$ cat src/rtl/mips_pipe_pkg.sv
// mips_pipe_pkg: shared widths, reset PC and the fetch-queue entry type for the MIPS pipeline.
package mips_pipe_pkg;

    localparam int XLEN = 32;
    localparam int IM_AW = 8;
    localparam logic [XLEN-1:0] DEF_RESET_PC = 32'h0000_0000;

    typedef struct packed {
        logic [XLEN-1:0] pc_plus4;
        logic [XLEN-1:0] instr;
    } fetch_entry_t;

endpackage

$ cat src/rtl/fetch_fifo.sv
// fetch_fifo: synchronous FIFO with flush; head output holds the last popped entry while empty.
module fetch_fifo
    import mips_pipe_pkg::*;
#(
    parameter int  DEPTH   = 4,
    parameter type entry_t = fetch_entry_t
) (
    input  logic                   clk,
    input  logic                   rst_n,
    input  logic                   push,
    input  logic                   pop,
    input  logic                   flush,
    input  entry_t                 wdata,
    output entry_t                 rdata,
    output logic [$clog2(DEPTH):0] count,
    output logic                   full,
    output logic                   empty
);

    localparam int AW = $clog2(DEPTH);

    entry_t          mem_q [DEPTH];
    entry_t          last_q, last_d;
    logic [AW-1:0]   rd_ptr_q, rd_ptr_d, wr_ptr_q, wr_ptr_d;
    logic [AW:0]     count_q, count_d;
    logic            push_en, pop_en;

    assign empty   = count_q == '0;
    assign full    = count_q == (AW+1)'(DEPTH);
    assign pop_en  = pop & !flush & !empty;
    assign push_en = push & !flush & (!full | pop_en);
    assign count   = count_q;
    assign rdata   = empty ? last_q : mem_q[rd_ptr_q];

    // Next pointers/occupancy; flush empties the queue but keeps the last popped entry visible.
    always_comb begin
        rd_ptr_d = flush ? '0 : rd_ptr_q + AW'(pop_en);
        wr_ptr_d = flush ? '0 : wr_ptr_q + AW'(push_en);
        count_d  = flush ? '0 : count_q + (AW+1)'(push_en) - (AW+1)'(pop_en);
        last_d   = pop_en ? mem_q[rd_ptr_q] : last_q;
    end

    // Control state; reset makes every stored entry unreachable at once.
    always_ff @(posedge clk or negedge rst_n) begin
        if (!rst_n) begin
            rd_ptr_q <= '0;
            wr_ptr_q <= '0;
            count_q  <= '0;
            last_q   <= '0;
        end else begin
            rd_ptr_q <= rd_ptr_d;
            wr_ptr_q <= wr_ptr_d;
            count_q  <= count_d;
            last_q   <= last_d;
        end
    end

    // Entry storage; a full queue being popped may overwrite the slot it is reading this cycle.
    always_ff @(posedge clk) begin
        if (push_en) mem_q[wr_ptr_q] <= wdata;
    end

endmodule

$ cat src/rtl/if_fetch_queue.sv
// if_fetch_queue: fetch PC, IM address drive and prefetch queue feeding decode, with redirect flush.
module if_fetch_queue
    import mips_pipe_pkg::*;
#(
    parameter int              DEPTH    = 4,
    parameter logic [XLEN-1:0] RESET_PC = DEF_RESET_PC
) (
    input  logic                   clk,
    input  logic                   Reset,
    output logic [IM_AW-1:0]       ImAdress,
    input  logic [XLEN-1:0]        OpCode,
    input  logic                   PCSel,
    input  logic [XLEN-1:0]        PCIn,
    input  logic                   IDReady,
    output logic                   IDValid,
    output logic [XLEN-1:0]        IDInstr,
    output logic [XLEN-1:0]        IDPCPlus4,
    output logic [XLEN-1:0]        FetchPC,
    output logic [$clog2(DEPTH):0] Count
);

    logic [XLEN-1:0] fetch_pc_q, fetch_pc_d, pc_plus4;
    logic            full, empty, push, pop;
    fetch_entry_t    wr_entry, head;

    assign pc_plus4  = fetch_pc_q + 32'd4;
    assign IDValid   = !empty & !PCSel;
    assign pop       = IDValid & IDReady;
    assign push      = !PCSel & (!full | pop);
    assign wr_entry  = '{pc_plus4: pc_plus4, instr: OpCode};
    assign IDInstr   = head.instr;
    assign IDPCPlus4 = head.pc_plus4;
    assign FetchPC   = fetch_pc_q;
    assign ImAdress  = fetch_pc_q[IM_AW+1:2];

    // Redirect wins (target word-aligned); otherwise advance only when an entry is accepted.
    always_comb begin
        fetch_pc_d = PCSel ? (PCIn & ~32'h3) : push ? pc_plus4 : fetch_pc_q;
    end

    // Fetch PC register.
    always_ff @(posedge clk or negedge Reset) begin
        if (!Reset) fetch_pc_q <= RESET_PC;
        else        fetch_pc_q <= fetch_pc_d;
    end

    fetch_fifo #(.DEPTH(DEPTH), .entry_t(fetch_entry_t)) u_fifo (
        .clk   (clk),
        .rst_n (Reset),
        .push  (push),
        .pop   (pop),
        .flush (PCSel),
        .wdata (wr_entry),
        .rdata (head),
        .count (Count),
        .full  (full),
        .empty (empty)
    );

endmodule

$ cat config.mk
export PLATFORM = asap7
export DESIGN_NAME = if_fetch_queue
export DESIGN_NICKNAME = d
export VERILOG_FILES = /design/src/rtl/mips_pipe_pkg.sv /design/src/rtl/fetch_fifo.sv /design/src/rtl/if_fetch_queue.sv
export SDC_FILE = /design/constraint.sdc
export NUM_CORES = 1
export LEC_CHECK = 0
export BUFFER_PORTS_ARGS = -buffer_cell BUFx2_ASAP7_75t_R
export CORE_MARGIN = 0.75
export CORE_UTILIZATION = 50
export CORNER = TC
export CTS_CLUSTER_SIZE = 20
export DETAILED_ROUTE_END_ITERATION = 6
export GPL_TIMING_DRIVEN = 0
export PLACE_DENSITY = 0.71
export REMOVE_ABC_BUFFERS = 1
export SLEW_MARGIN = 25
export SYNTH_ARGS = -nofsm -noshare
export SYNTH_HDL_FRONTEND = slang
export SYNTH_SLANG_ARGS = --single-unit
$ cat constraint.sdc
# times in ps, capacitances in fF
create_clock -name clk -period 400 [get_ports clk]
set_input_delay 20 -clock clk [delete_from_list [all_inputs] [get_ports clk]]
set_output_delay 20 -clock clk [all_outputs]
set_load 1 [all_outputs]
==> results of run 1 <==
timing repair:
item,in CTS,in global routing
resized for setup,47,38
endpoints found under the setup margin,200,88
pin swaps,8,14
setup buffers,27,19
hold buffers,233,1
endpoints found under the hold margin,244,1
cloned,6,5
synth_stat cells (all sizes together), types with 3 or more instances:
cell type,count
AO21,376
DFFHQN,248
NAND2,208
NOR2,192
INV,165
OA21,158
BUF,151
AND2,131
DFFASRHQN,99
OA211,66
OR3,32
XNOR2,29
AND3,17
OR2,13
OR4,13
OAI21,11
AO221,9
OR5,4
AO22,3
AOI21,3
metrics by stage:
stage / cells / TNS (ps) / power, uW / cell area [um2]
floorplan: 1887 / -119277 / 3770 / 241
global placement: 2220 / -186591 / 4000 / 258
detailed placement: 2327 / -2574 / 4450 / 275
CTS: 2626 / -23.1 / 5320 / 305
global route: 2649 / -329 / 5540 / 309
finish: 2649 / -40.6 / 5360 / 309
power by group through the flow:
stage          combinational [uW]  sequential [uW]  clock (uW)
3_3_place_gp                 1800             2200           0
4_1_cts                      2390             2180         748
3_5_place_dp                 2240             2210           0
5_1_grt                      2560             2210         777
6_report                     2440             2180         742
2_1_floorplan                1590             2180           0
final cells by class:
| cell class | instances | area share, % |
|---|---|---|
| Clock buffer | 34 | 2.44 |
| Clock inverter | 1 | 0.0472 |
| Inverter | 165 | 2.38 |
| Multi-Input combinational cell | 1273 | 39.1 |
| Sequential cell | 347 | 35.6 |
| Tap cell | 164 | 1.55 |
| Tie cell | 103 | 1.46 |
| Timing Repair Buffer | 561 | 17.5 |
| Timing Repair inverter | 1 | 0.0283 |
logic make-up (layout without fill, tap and decap cells):
| group | Yosys count | in the layout | share of synthesized area [%] |
|---|---|---|---|
| AO/OA/AOI/OAI | 630 | 630 | 24.5 |
| XOR/XNOR | 30 | 30 | 1.97 |
| AND/OR/NAND/NOR | 611 | 612 | 21.7 |
| adder cells (fa/ha/maj) | 1 | 1 | 0.0823 |
| flip-flops | 347 | 347 | 44.3 |
| buffers and inverters | 316 | 762 | 7.42 |
| other | 2 | 103 | 0.0353 |
critical path, cell delays in order, from the launching register on:
cell and delay (ps):
DFFASRHQNx1 65, BUFx6f 24, BUFx12f 17, BUFx12f 15
BUFx12f 16, BUFx12f 18, BUFx12f 19, NAND2x1 8
OA211x2 34, AO21x1 26, OA21x2 25, BUFx3 18
how the worst min path moves through the flow:
stage,endpoint,cells after the start
after floorplan,FetchPC[10],0
after global placement,FetchPC[28],2
after detailed placement,u_fifo.last_q[12],1
after CTS,FetchPC[4],5
after global routing,FetchPC[23],5
final,FetchPC[9],5
layer usage:
metal | vias up | wire length, um | part of all wire, %
M1 | 7277 | - | -
M2 | 10357 | 2110 | 37
M3 | 1051 | 2910 | 51
M4 | 118 | 588 | 10
M5 | 0 | 101 | 1.8
M6 | 0 | 0 | 0
M7 | - | 0 | 0
registers in the layout, indices dropped and copies added, names as in the netlist:
| signal | cells |
|---|---|
| FetchPC | 30 |
| u_fifo.count | 3 |
| u_fifo.last_q | 62 |
| u_fifo.wr_ptr_q | 2 |
| u_fifo.mem_q | 248 |
| u_fifo.rd_ptr_q | 2 |
==> flow_summary.toml, run 1 <==
[cells_and_area]
nNetsFinal = 2542
drive_above_1_share_pct = 40.5
final_cell_mix = "392 x BUFx2, 376 x AO21x1, 248 x DFFHQNx1"
syn_to_final_growth_pct = 24.5
final_common_cell = "BUFx2"
multi_input_area_um2 = 121
nFillCells = 2508
diodes = 0
seq_area_um2 = 110
fin_util_pct = 62.7

[floorplan]
die_h_um = 23.8
coreArea_um2 = 493
ios = 176
initial_core_util_pct = 50.4
die_w_um = 23.8
dieArea_um2 = 565
core.rowCount = 82

[placement]
place_hpwl_mm = 3.80
place_congestion = 0.546
port_buffers = 169
dpl_worst_slack_ps = -102

[route]
dr.first_iter.drc_count = 446
drt_first_pass_iters = 4
vias_per_cell = 7.10
wl_per_cell_um = 2.15
wl_mm = 5.71
vias = 18803
antenna_left = 0
remaining_drc_errors = 0

[synthesis]
synth.largest_area_cell = "DFFHQNx1"
ys_seq_area_share_pct = 44.3
async_flop_share_pct = 28.5
synth_cell_types = 33
syn-cell-area_um2 = 248
synth-seq-cells = 347
synth_area_leaders = "DFFHQNx1 29%, DFFASRHQNx1 15%, AO21x1 13%, NAND2x1 7.3%, NOR2x1 6.8%"
syn_inst = 1937
synth_top_flop_cell = "DFFHQNx1"
ys_warn_count = 1
synth_top_area_share_pct = 29.1
avgSynthCellArea_um2 = 0.128

[timing]
layout_setup_ws_ps = -5.62
max_freq_mhz = 2470
hold_ws_ps = 0.0118
rsz0062_at_grt = "true"
finalSetupViolCount = 15
period_share_pct = 101
slew_viol_final = 0
relSlewSlack_pct = 30.6
worst_pin_slew_ps = 222
finalHoldViolCount = 0
fin_skew_ps = 10.5
post-route-min-period_ps = 406

[clock_network]
htreeDepth = 1
cts_root_buf = "BUFx8"
cts_buffer_depth = 3
clk_pin_slew_worst_paths_ps = 19
numCtsBuffers = 21
cts_sinks = 347
clock_latency_ps = 94
tritoncts = "done"

[worst_hold_path]
hold_path_class = "input pin to async pin"

[power]
clkPwrFrac_pct = 13.9
seq_power_share_pct = 40.7
p_leak_uw = 0.282
ir_drop_v = 0.00638
cell_internal_pwr_uw = 3660
combPwrFrac_pct = 45.5
swShare_pct = 31.8
power.density_mw_per_mm2 = 17400
p_switching_uw = 1700

[grt]
grt.total_usage_pct = 11.9
grt.busiest_layer = "M2"
m2_usage_pct = 28.1
grt_start_max_net_pins = 46
grt_pass1_wl_mm = 8.81
grt_use_m3_pct = 25.9
overflow = 0
grt_pass1_vias = 17594
grt_use_m4_pct = 2.17

[setup_path]
reg2reg_from = "u_fifo.count[0]"
reg2reg_slack_ps = 9
critPathLaunchType = "flop"
cp_max_fo = 6
endpoint = "IDInstr[30]"
crit_required_ps = 380
path_class = "flop to output pin"
startpoint = "u_fifo.rd_ptr_q[1]"
crit_path_end_kind = "output pin"
r2r_cells = 11
critPathArrivalTime_ps = 386
timing.rr.end = "u_fifo.count[2]"

[run]
max-cap-violations = 0

[run_status]
status = "finished, violations left"
violations = "setup timing"
Power figures use the tool's default switching activity.
==> inputs of run 2 (changes only) <==
--- a/config.mk
+++ b/config.mk
@@ -13,7 +13,7 @@
 export DETAILED_ROUTE_END_ITERATION = 6
 export GPL_TIMING_DRIVEN = 0
 export PLACE_DENSITY = 0.71
-export REMOVE_ABC_BUFFERS = 1
+export SKIP_CTS_REPAIR_TIMING = 1
 export SLEW_MARGIN = 25
 export SYNTH_ARGS = -nofsm -noshare
 export SYNTH_HDL_FRONTEND = slang
==> run 2 against run 1 <==
Compared with the run above: the flow finishes with violations (hold timing); register-to-register slack got worse by 6 ps; routed wire length rose by 3.8%; clock skew fell by 0.96 ps; clock power rose by 0.7%; sequential power about the same; sequential share of layout area is 1.5 points higher; sequential cell count is the same; largest power group unchanged; highest routed layer unchanged.
==> flow_summary.toml, run 2 (same netlist as run 1, synthesis figures left out) <==
[timing]
max_freq_mhz = 2520
worst_pin_slew_ps = 135
rsz0062_at_grt = "true"
timing.setup.tns_ps = 0
finalHoldViolCount = 1
post-route-min-period_ps = 397
hold_ws_ps = -0.335
slew_viol_final = 0
fin_skew_ps = 9.50
relSlewSlack_pct = 57.8
period_share_pct = 99.3
finalSetupViolCount = 0

[cells_and_area]
syn_to_final_growth_pct = 19.3
nNetsFinal = 2536
largest_reg_flops = 248
final_common_cell = "BUFx2"
diodes = 0
drive_above_1_share_pct = 39.9
regMostFlops = "u_fifo.mem_q"
final_cell_mix = "542 x BUFx2, 376 x AO21x1, 248 x DFFHQNx1"

[power]
fin_total_pwr_uw = 5230
swShare_pct = 32.5
seq_power_share_pct = 41.6
combPwrFrac_pct = 44.1
clkPwrFrac_pct = 14.3
power.density_mw_per_mm2 = 17700
cell_internal_pwr_uw = 3530
p_leak_uw = 0.243
ir_drop_v = 0.00611
p_switching_uw = 1700

[clock_network]
htreeDepth = 1
cts_buffer_depth = 3
cts_sinks = 347
cts_root_buf = "BUFx8"
numCtsBuffers = 21
clk_pin_slew_worst_paths_ps = 19
tritoncts = "done"
clock_latency_ps = 94

[setup_path]
reg2reg_from = "u_fifo.count[1]"
crit_path_frequent_cell = "XNOR2x2"
r2r_cells = 11
path_class = "flop to flop"
slowest_stage = "DFFASRHQNx1"
critPathLaunchType = "flop"
cp_max_fo = 10
critPathArrivalTime_ps = 470
worstPathCellList = "AND3x1 > BUFx3 > NOR2x1 > NAND2x1 > BUFx6f > XNOR2x2 > AND2x2 > FAx1 > XNOR2x2 > XNOR2x2 > AND2x2"
reg2reg_slack_ps = 3
cp_slowest_stage_delay_ps = 67
timing.rr.end = "u_fifo.count[2]"
crit_path_end_kind = "flop"
crit_required_ps = 473

[route]
wl_per_cell_um = 2.24
remaining_drc_errors = 0
vias = 18895
vias_per_cell = 7.14
m2_length_mm = 2.31
dr.first_iter.drc_count = 380
wl_mm = 5.93
wl_m4_um = 583
antenna_left = 0
wl_m3_mm = 2.93
drt_first_pass_iters = 4

[placement]
place_hpwl_mm = 4.18
port_buffers = 168
place_congestion = 0.567

[worst_hold_path]
worst_hold_path.endpoint = "u_fifo.count[0]"
min_delay_path_depth = 4
hold_path_class = "input pin to flop"
hp-start = "PCSel"

[grt]
overflow = 0
grt.total_usage_pct = 12.2
grt_pass1_wl_mm = 8.80
grt_pass1_vias = 16523
grt_start_max_net_pins = 39

[run_status]
violations = "hold timing"
status = "finished, violations left"

[floorplan]
die_w_um = 23.8
coreArea_um2 = 493
die_h_um = 23.8
initial_core_util_pct = 50.4
ios = 176
dieArea_um2 = 565
core.rowCount = 82

[run]
max-cap-violations = 0
[run 2: metal layers]
metal / GRT usage, % / share of wire (%) / vias to the layer above
M4: 2.51 / 9.8 / 115
M3: 25.6 / 49 / 1150
M2: 29.5 / 39 / 10363
M7: 0 / 0 / -
M1: - / - / 7267
M5: 1.59 / 1.8 / 0
M6: 0 / 0 / 0
[run 2: worst max path at each step]
| stage | from | end | slack [ps] | cells past startpoint |
|---|---|---|---|---|
| finish | u_fifo.count[1] | u_fifo.count[2] | 3 | 11 |
| global route | u_fifo.count[1] | u_fifo.count[2] | -4 | 11 |
| CTS | u_fifo.count[1] | u_fifo.count[2] | -43 | 11 |
| detailed placement | u_fifo.count[1] | u_fifo.count[2] | -39 | 11 |
| global placement | u_fifo.count[1] | u_fifo.count[2] | -32 | 11 |
| floorplan | u_fifo.count[1] | u_fifo.count[2] | 9 | 11 |
[run 2: worst max-delay path, delay by kind of cell (launching register included)]
kind | cells | cell delay (ps)
xor gates and xnor gates | 3 | 111
adders and majority gates | 1 | 23
buffers and inverters | 2 | 57
DFF | 1 | 67
and+or+nand+nor | 5 | 117
[run 2: final cells by class]
| class | instances | area [um2] |
|---|---|---|
| flip-flops and latches | 347 | 110 |
| inverters | 165 | 7.22 |
| multi-input cells | 1272 | 120 |
| plain buffers | 151 | 11.6 |
| tie cells | 103 | 4.51 |
| clock buffers | 36 | 7.63 |
| clock inverters | 2 | 0.219 |
| well taps | 164 | 4.78 |
| repair buffers | 406 | 30.4 |
| fillers | 2580 | 197 |
[run 2: power by group through the flow]
| stage | Combinational (uW) | Clock [uW] | Sequential [uW] |
|---|---|---|---|
| 2_1_floorplan | 1740 | 0 | 2180 |
| 3_3_place_gp | 2170 | 0 | 2210 |
| 3_5_place_dp | 2190 | 0 | 2210 |
| 4_1_cts | 2200 | 750 | 2180 |
| 5_1_grt | 2420 | 779 | 2200 |
| 6_report | 2300 | 747 | 2180 |
[run 2: per-stage QoR]
stage	std cells	worst slack, ps	util (%)	area (um2)
after floorplan	2038	9.32	-	253
after global placement	2370	-31.6	54.7	270
after detailed placement	2372	-38.7	54.9	270
after CTS	2410	-43.2	56.5	278
after global routing	2646	-4.27	60.1	296
final	2646	2.70	60.1	296
==> inputs of run 3 (changes only) <==
--- a/config.mk
+++ b/config.mk
@@ -7,14 +7,14 @@
 export LEC_CHECK = 0
 export BUFFER_PORTS_ARGS = -buffer_cell BUFx2_ASAP7_75t_R
 export CORE_MARGIN = 0.75
-export CORE_UTILIZATION = 50
+export CORE_UTILIZATION = 30
 export CORNER = TC
+export CTS_CLUSTER_DIAMETER = 5
 export CTS_CLUSTER_SIZE = 20
 export DETAILED_ROUTE_END_ITERATION = 6
 export GPL_TIMING_DRIVEN = 0
-export PLACE_DENSITY = 0.71
+export PLACE_DENSITY = 0.48
 export SKIP_CTS_REPAIR_TIMING = 1
-export SLEW_MARGIN = 25
 export SYNTH_ARGS = -nofsm -noshare
 export SYNTH_HDL_FRONTEND = slang
 export SYNTH_SLANG_ARGS = --single-unit
==> run 3 against run 2 <==
Compared with the run above: the run now ends clean; routed wire length grew 17%; critical path type unchanged; count of clock-buffer cells in the layout rose by 68; critical endpoint unchanged; die area grew 62%.
==> flow_summary.toml, run 3 (same netlist as run 1, synthesis figures left out) <==
[clock_network]
cts_sinks = 347
clock_latency_ps = 95
cts_root_buf = "BUFx8"
htreeDepth = 3
numCtsBuffers = 66
tritoncts = "done"
clk_pin_slew_worst_paths_ps = 10
cts_buffer_depth = 3

[placement]
place_congestion = 0.553
place_hpwl_mm = 4.81
port_buffers = 168
post-place-cells = 2474

[cells_and_area]
syn_to_final_growth_pct = 28.9
nFillCells = 4129
diodes = 0
nNetsFinal = 2585
stdcell_count = 2833
largest_reg_flops = 248
final_common_cell = "BUFx2"
final_cell_mix = "540 x BUFx2, 376 x AO21x1, 248 x DFFHQNx1"
drive_above_1_share_pct = 42.0
multi_input_area_um2 = 120
seq_area_um2 = 110
regMostFlops = "u_fifo.mem_q"

[floorplan]
coreArea_um2 = 822
die_w_um = 30.3
die_h_um = 30.3
dieArea_um2 = 916
ios = 176
core.rowCount = 106
initial_core_util_pct = 30.2

[grt]
grt_pass1_wl_mm = 9.92
grt_pass1_vias = 16630
grt_start_max_net_pins = 37
overflow = 0
grt.total_usage_pct = 8.75

[route]
antenna_left = 0
vias_per_cell = 6.77
wl_mm = 6.92
vias = 19192
wl_per_cell_um = 2.44
dr.first_iter.drc_count = 312
remaining_drc_errors = 0
wl_m4_um = 473
wl_m3_mm = 3.20
m2_length_mm = 3.07
drt_first_pass_iters = 4
top_layer = "M6"

[setup_path]
crit_path_frequent_cell = "XNOR2x2"
cp_max_fo = 10
cp_slowest_stage_delay_ps = 64
cpLargestDelayFamily = "XOR/XNOR gates"
crit_required_ps = 470
critPathLaunchType = "flop"
slowest_stage = "DFFASRHQNx1"
path_buf_inv = 2
path_class = "flop to flop"
critPathArrivalTime_ps = 456
worstPathCellList = "AND3x1 > BUFx4f > NOR2x2 > NAND2x2 > BUFx6f > XNOR2x2 > AND2x2 > FAx1 > XNOR2x2 > XNOR2x2 > AND2x2"
crit_path_end_kind = "flop"

[power]
ir_drop_v = 0.00463
cell_internal_pwr_uw = 4520
fin_total_pwr_uw = 6470
seq_power_share_pct = 33.8
p_switching_uw = 1950
p_leak_uw = 0.275
clkPwrFrac_pct = 30.1
swShare_pct = 30.1
power.density_mw_per_mm2 = 20200
combPwrFrac_pct = 36.1

[worst_hold_path]
hold_path_class = "input pin to flop"

[timing]
max_freq_mhz = 2590
slew_viol_final = 0
finalHoldViolCount = 0
worst_pin_slew_ps = 149
relSlewSlack_pct = 53.6
post-route-min-period_ps = 386
timing.setup.tns_ps = 0
finalSetupViolCount = 0
fin_skew_ps = 8.67
period_share_pct = 96.5
rsz0062_at_grt = "false"

[run]
max-cap-violations = 0

[run_status]
status = "complete, no violations"
[run 3: cell count changes in the layout (fill, tap and decap cells not counted), sizes merged]
| cell | previous run | this run |
|---|---|---|
| INV | 167 | 180 |
| BUF | 593 | 665 |
[run 3: path summary, 6_finish.rpt]
kind                                     from                 end  slack, ps  cells past startpoint
min in group asynchronous               Reset   u_fifo.last_q[30]         10                      5
max reg2reg                   u_fifo.count[0]     u_fifo.count[2]         14                     11
max in group asynchronous               Reset         FetchPC[26]        311                      7
min reg2reg                u_fifo.mem_q[0][3]  u_fifo.mem_q[0][3]         65                      2
max                           u_fifo.count[0]     u_fifo.count[2]         14                     11
min                                   IDReady     u_fifo.count[0]          4                      5
[run 3: routing by layer]
layer  GRT usage (%)  vias up
M1                 -     7401
M2              22.0    10728
M3              16.5      893
M4              2.42      164
M5              1.89        6
M6                 0        0
M7                 0        -
[run 3: layout make-up]
| class | instances | area share, % |
|---|---|---|
| multi-input combinational | 1272 | 37.5 |
| sequential | 347 | 34.4 |
| timing repair buffer | 410 | 9.59 |
| clock buffer | 104 | 8.21 |
| buffer | 151 | 3.80 |
| tap | 266 | 2.43 |
| inverter | 165 | 2.26 |
| tie | 103 | 1.41 |
| clock inverter | 15 | 0.451 |
[run 3: stage by stage]
stage	hold slack (ps)	util (%)	setup slack [ps]	cell area, um2
final	4.40	38.9	13.8	320
after global routing	1.58	38.9	1.52	320
after CTS	-65.7	36.6	-48.9	301
after detailed placement	38.1	33.3	-47.1	273
after global placement	43.6	33.1	-44.6	273
after floorplan	-1.16	-	9.32	253
[run 3: power groups by stage]
stage / Sequential [uW] / Clock, uW / Combinational [uW]
6_report: 2190 / 1950 / 2340
5_1_grt: 2210 / 2010 / 2470
4_1_cts: 2190 / 1960 / 2250
3_5_place_dp: 2210 / 0 / 2240
3_3_place_gp: 2210 / 0 / 2230
2_1_floorplan: 2180 / 0 / 1740
[run 3: tightest hold or removal path: cells and delay by family]
family                 cells  cell delay, ps
AND/OR/NAND/NOR            2              20
XOR/XNOR                   1              28
buffers and inverters      2              41
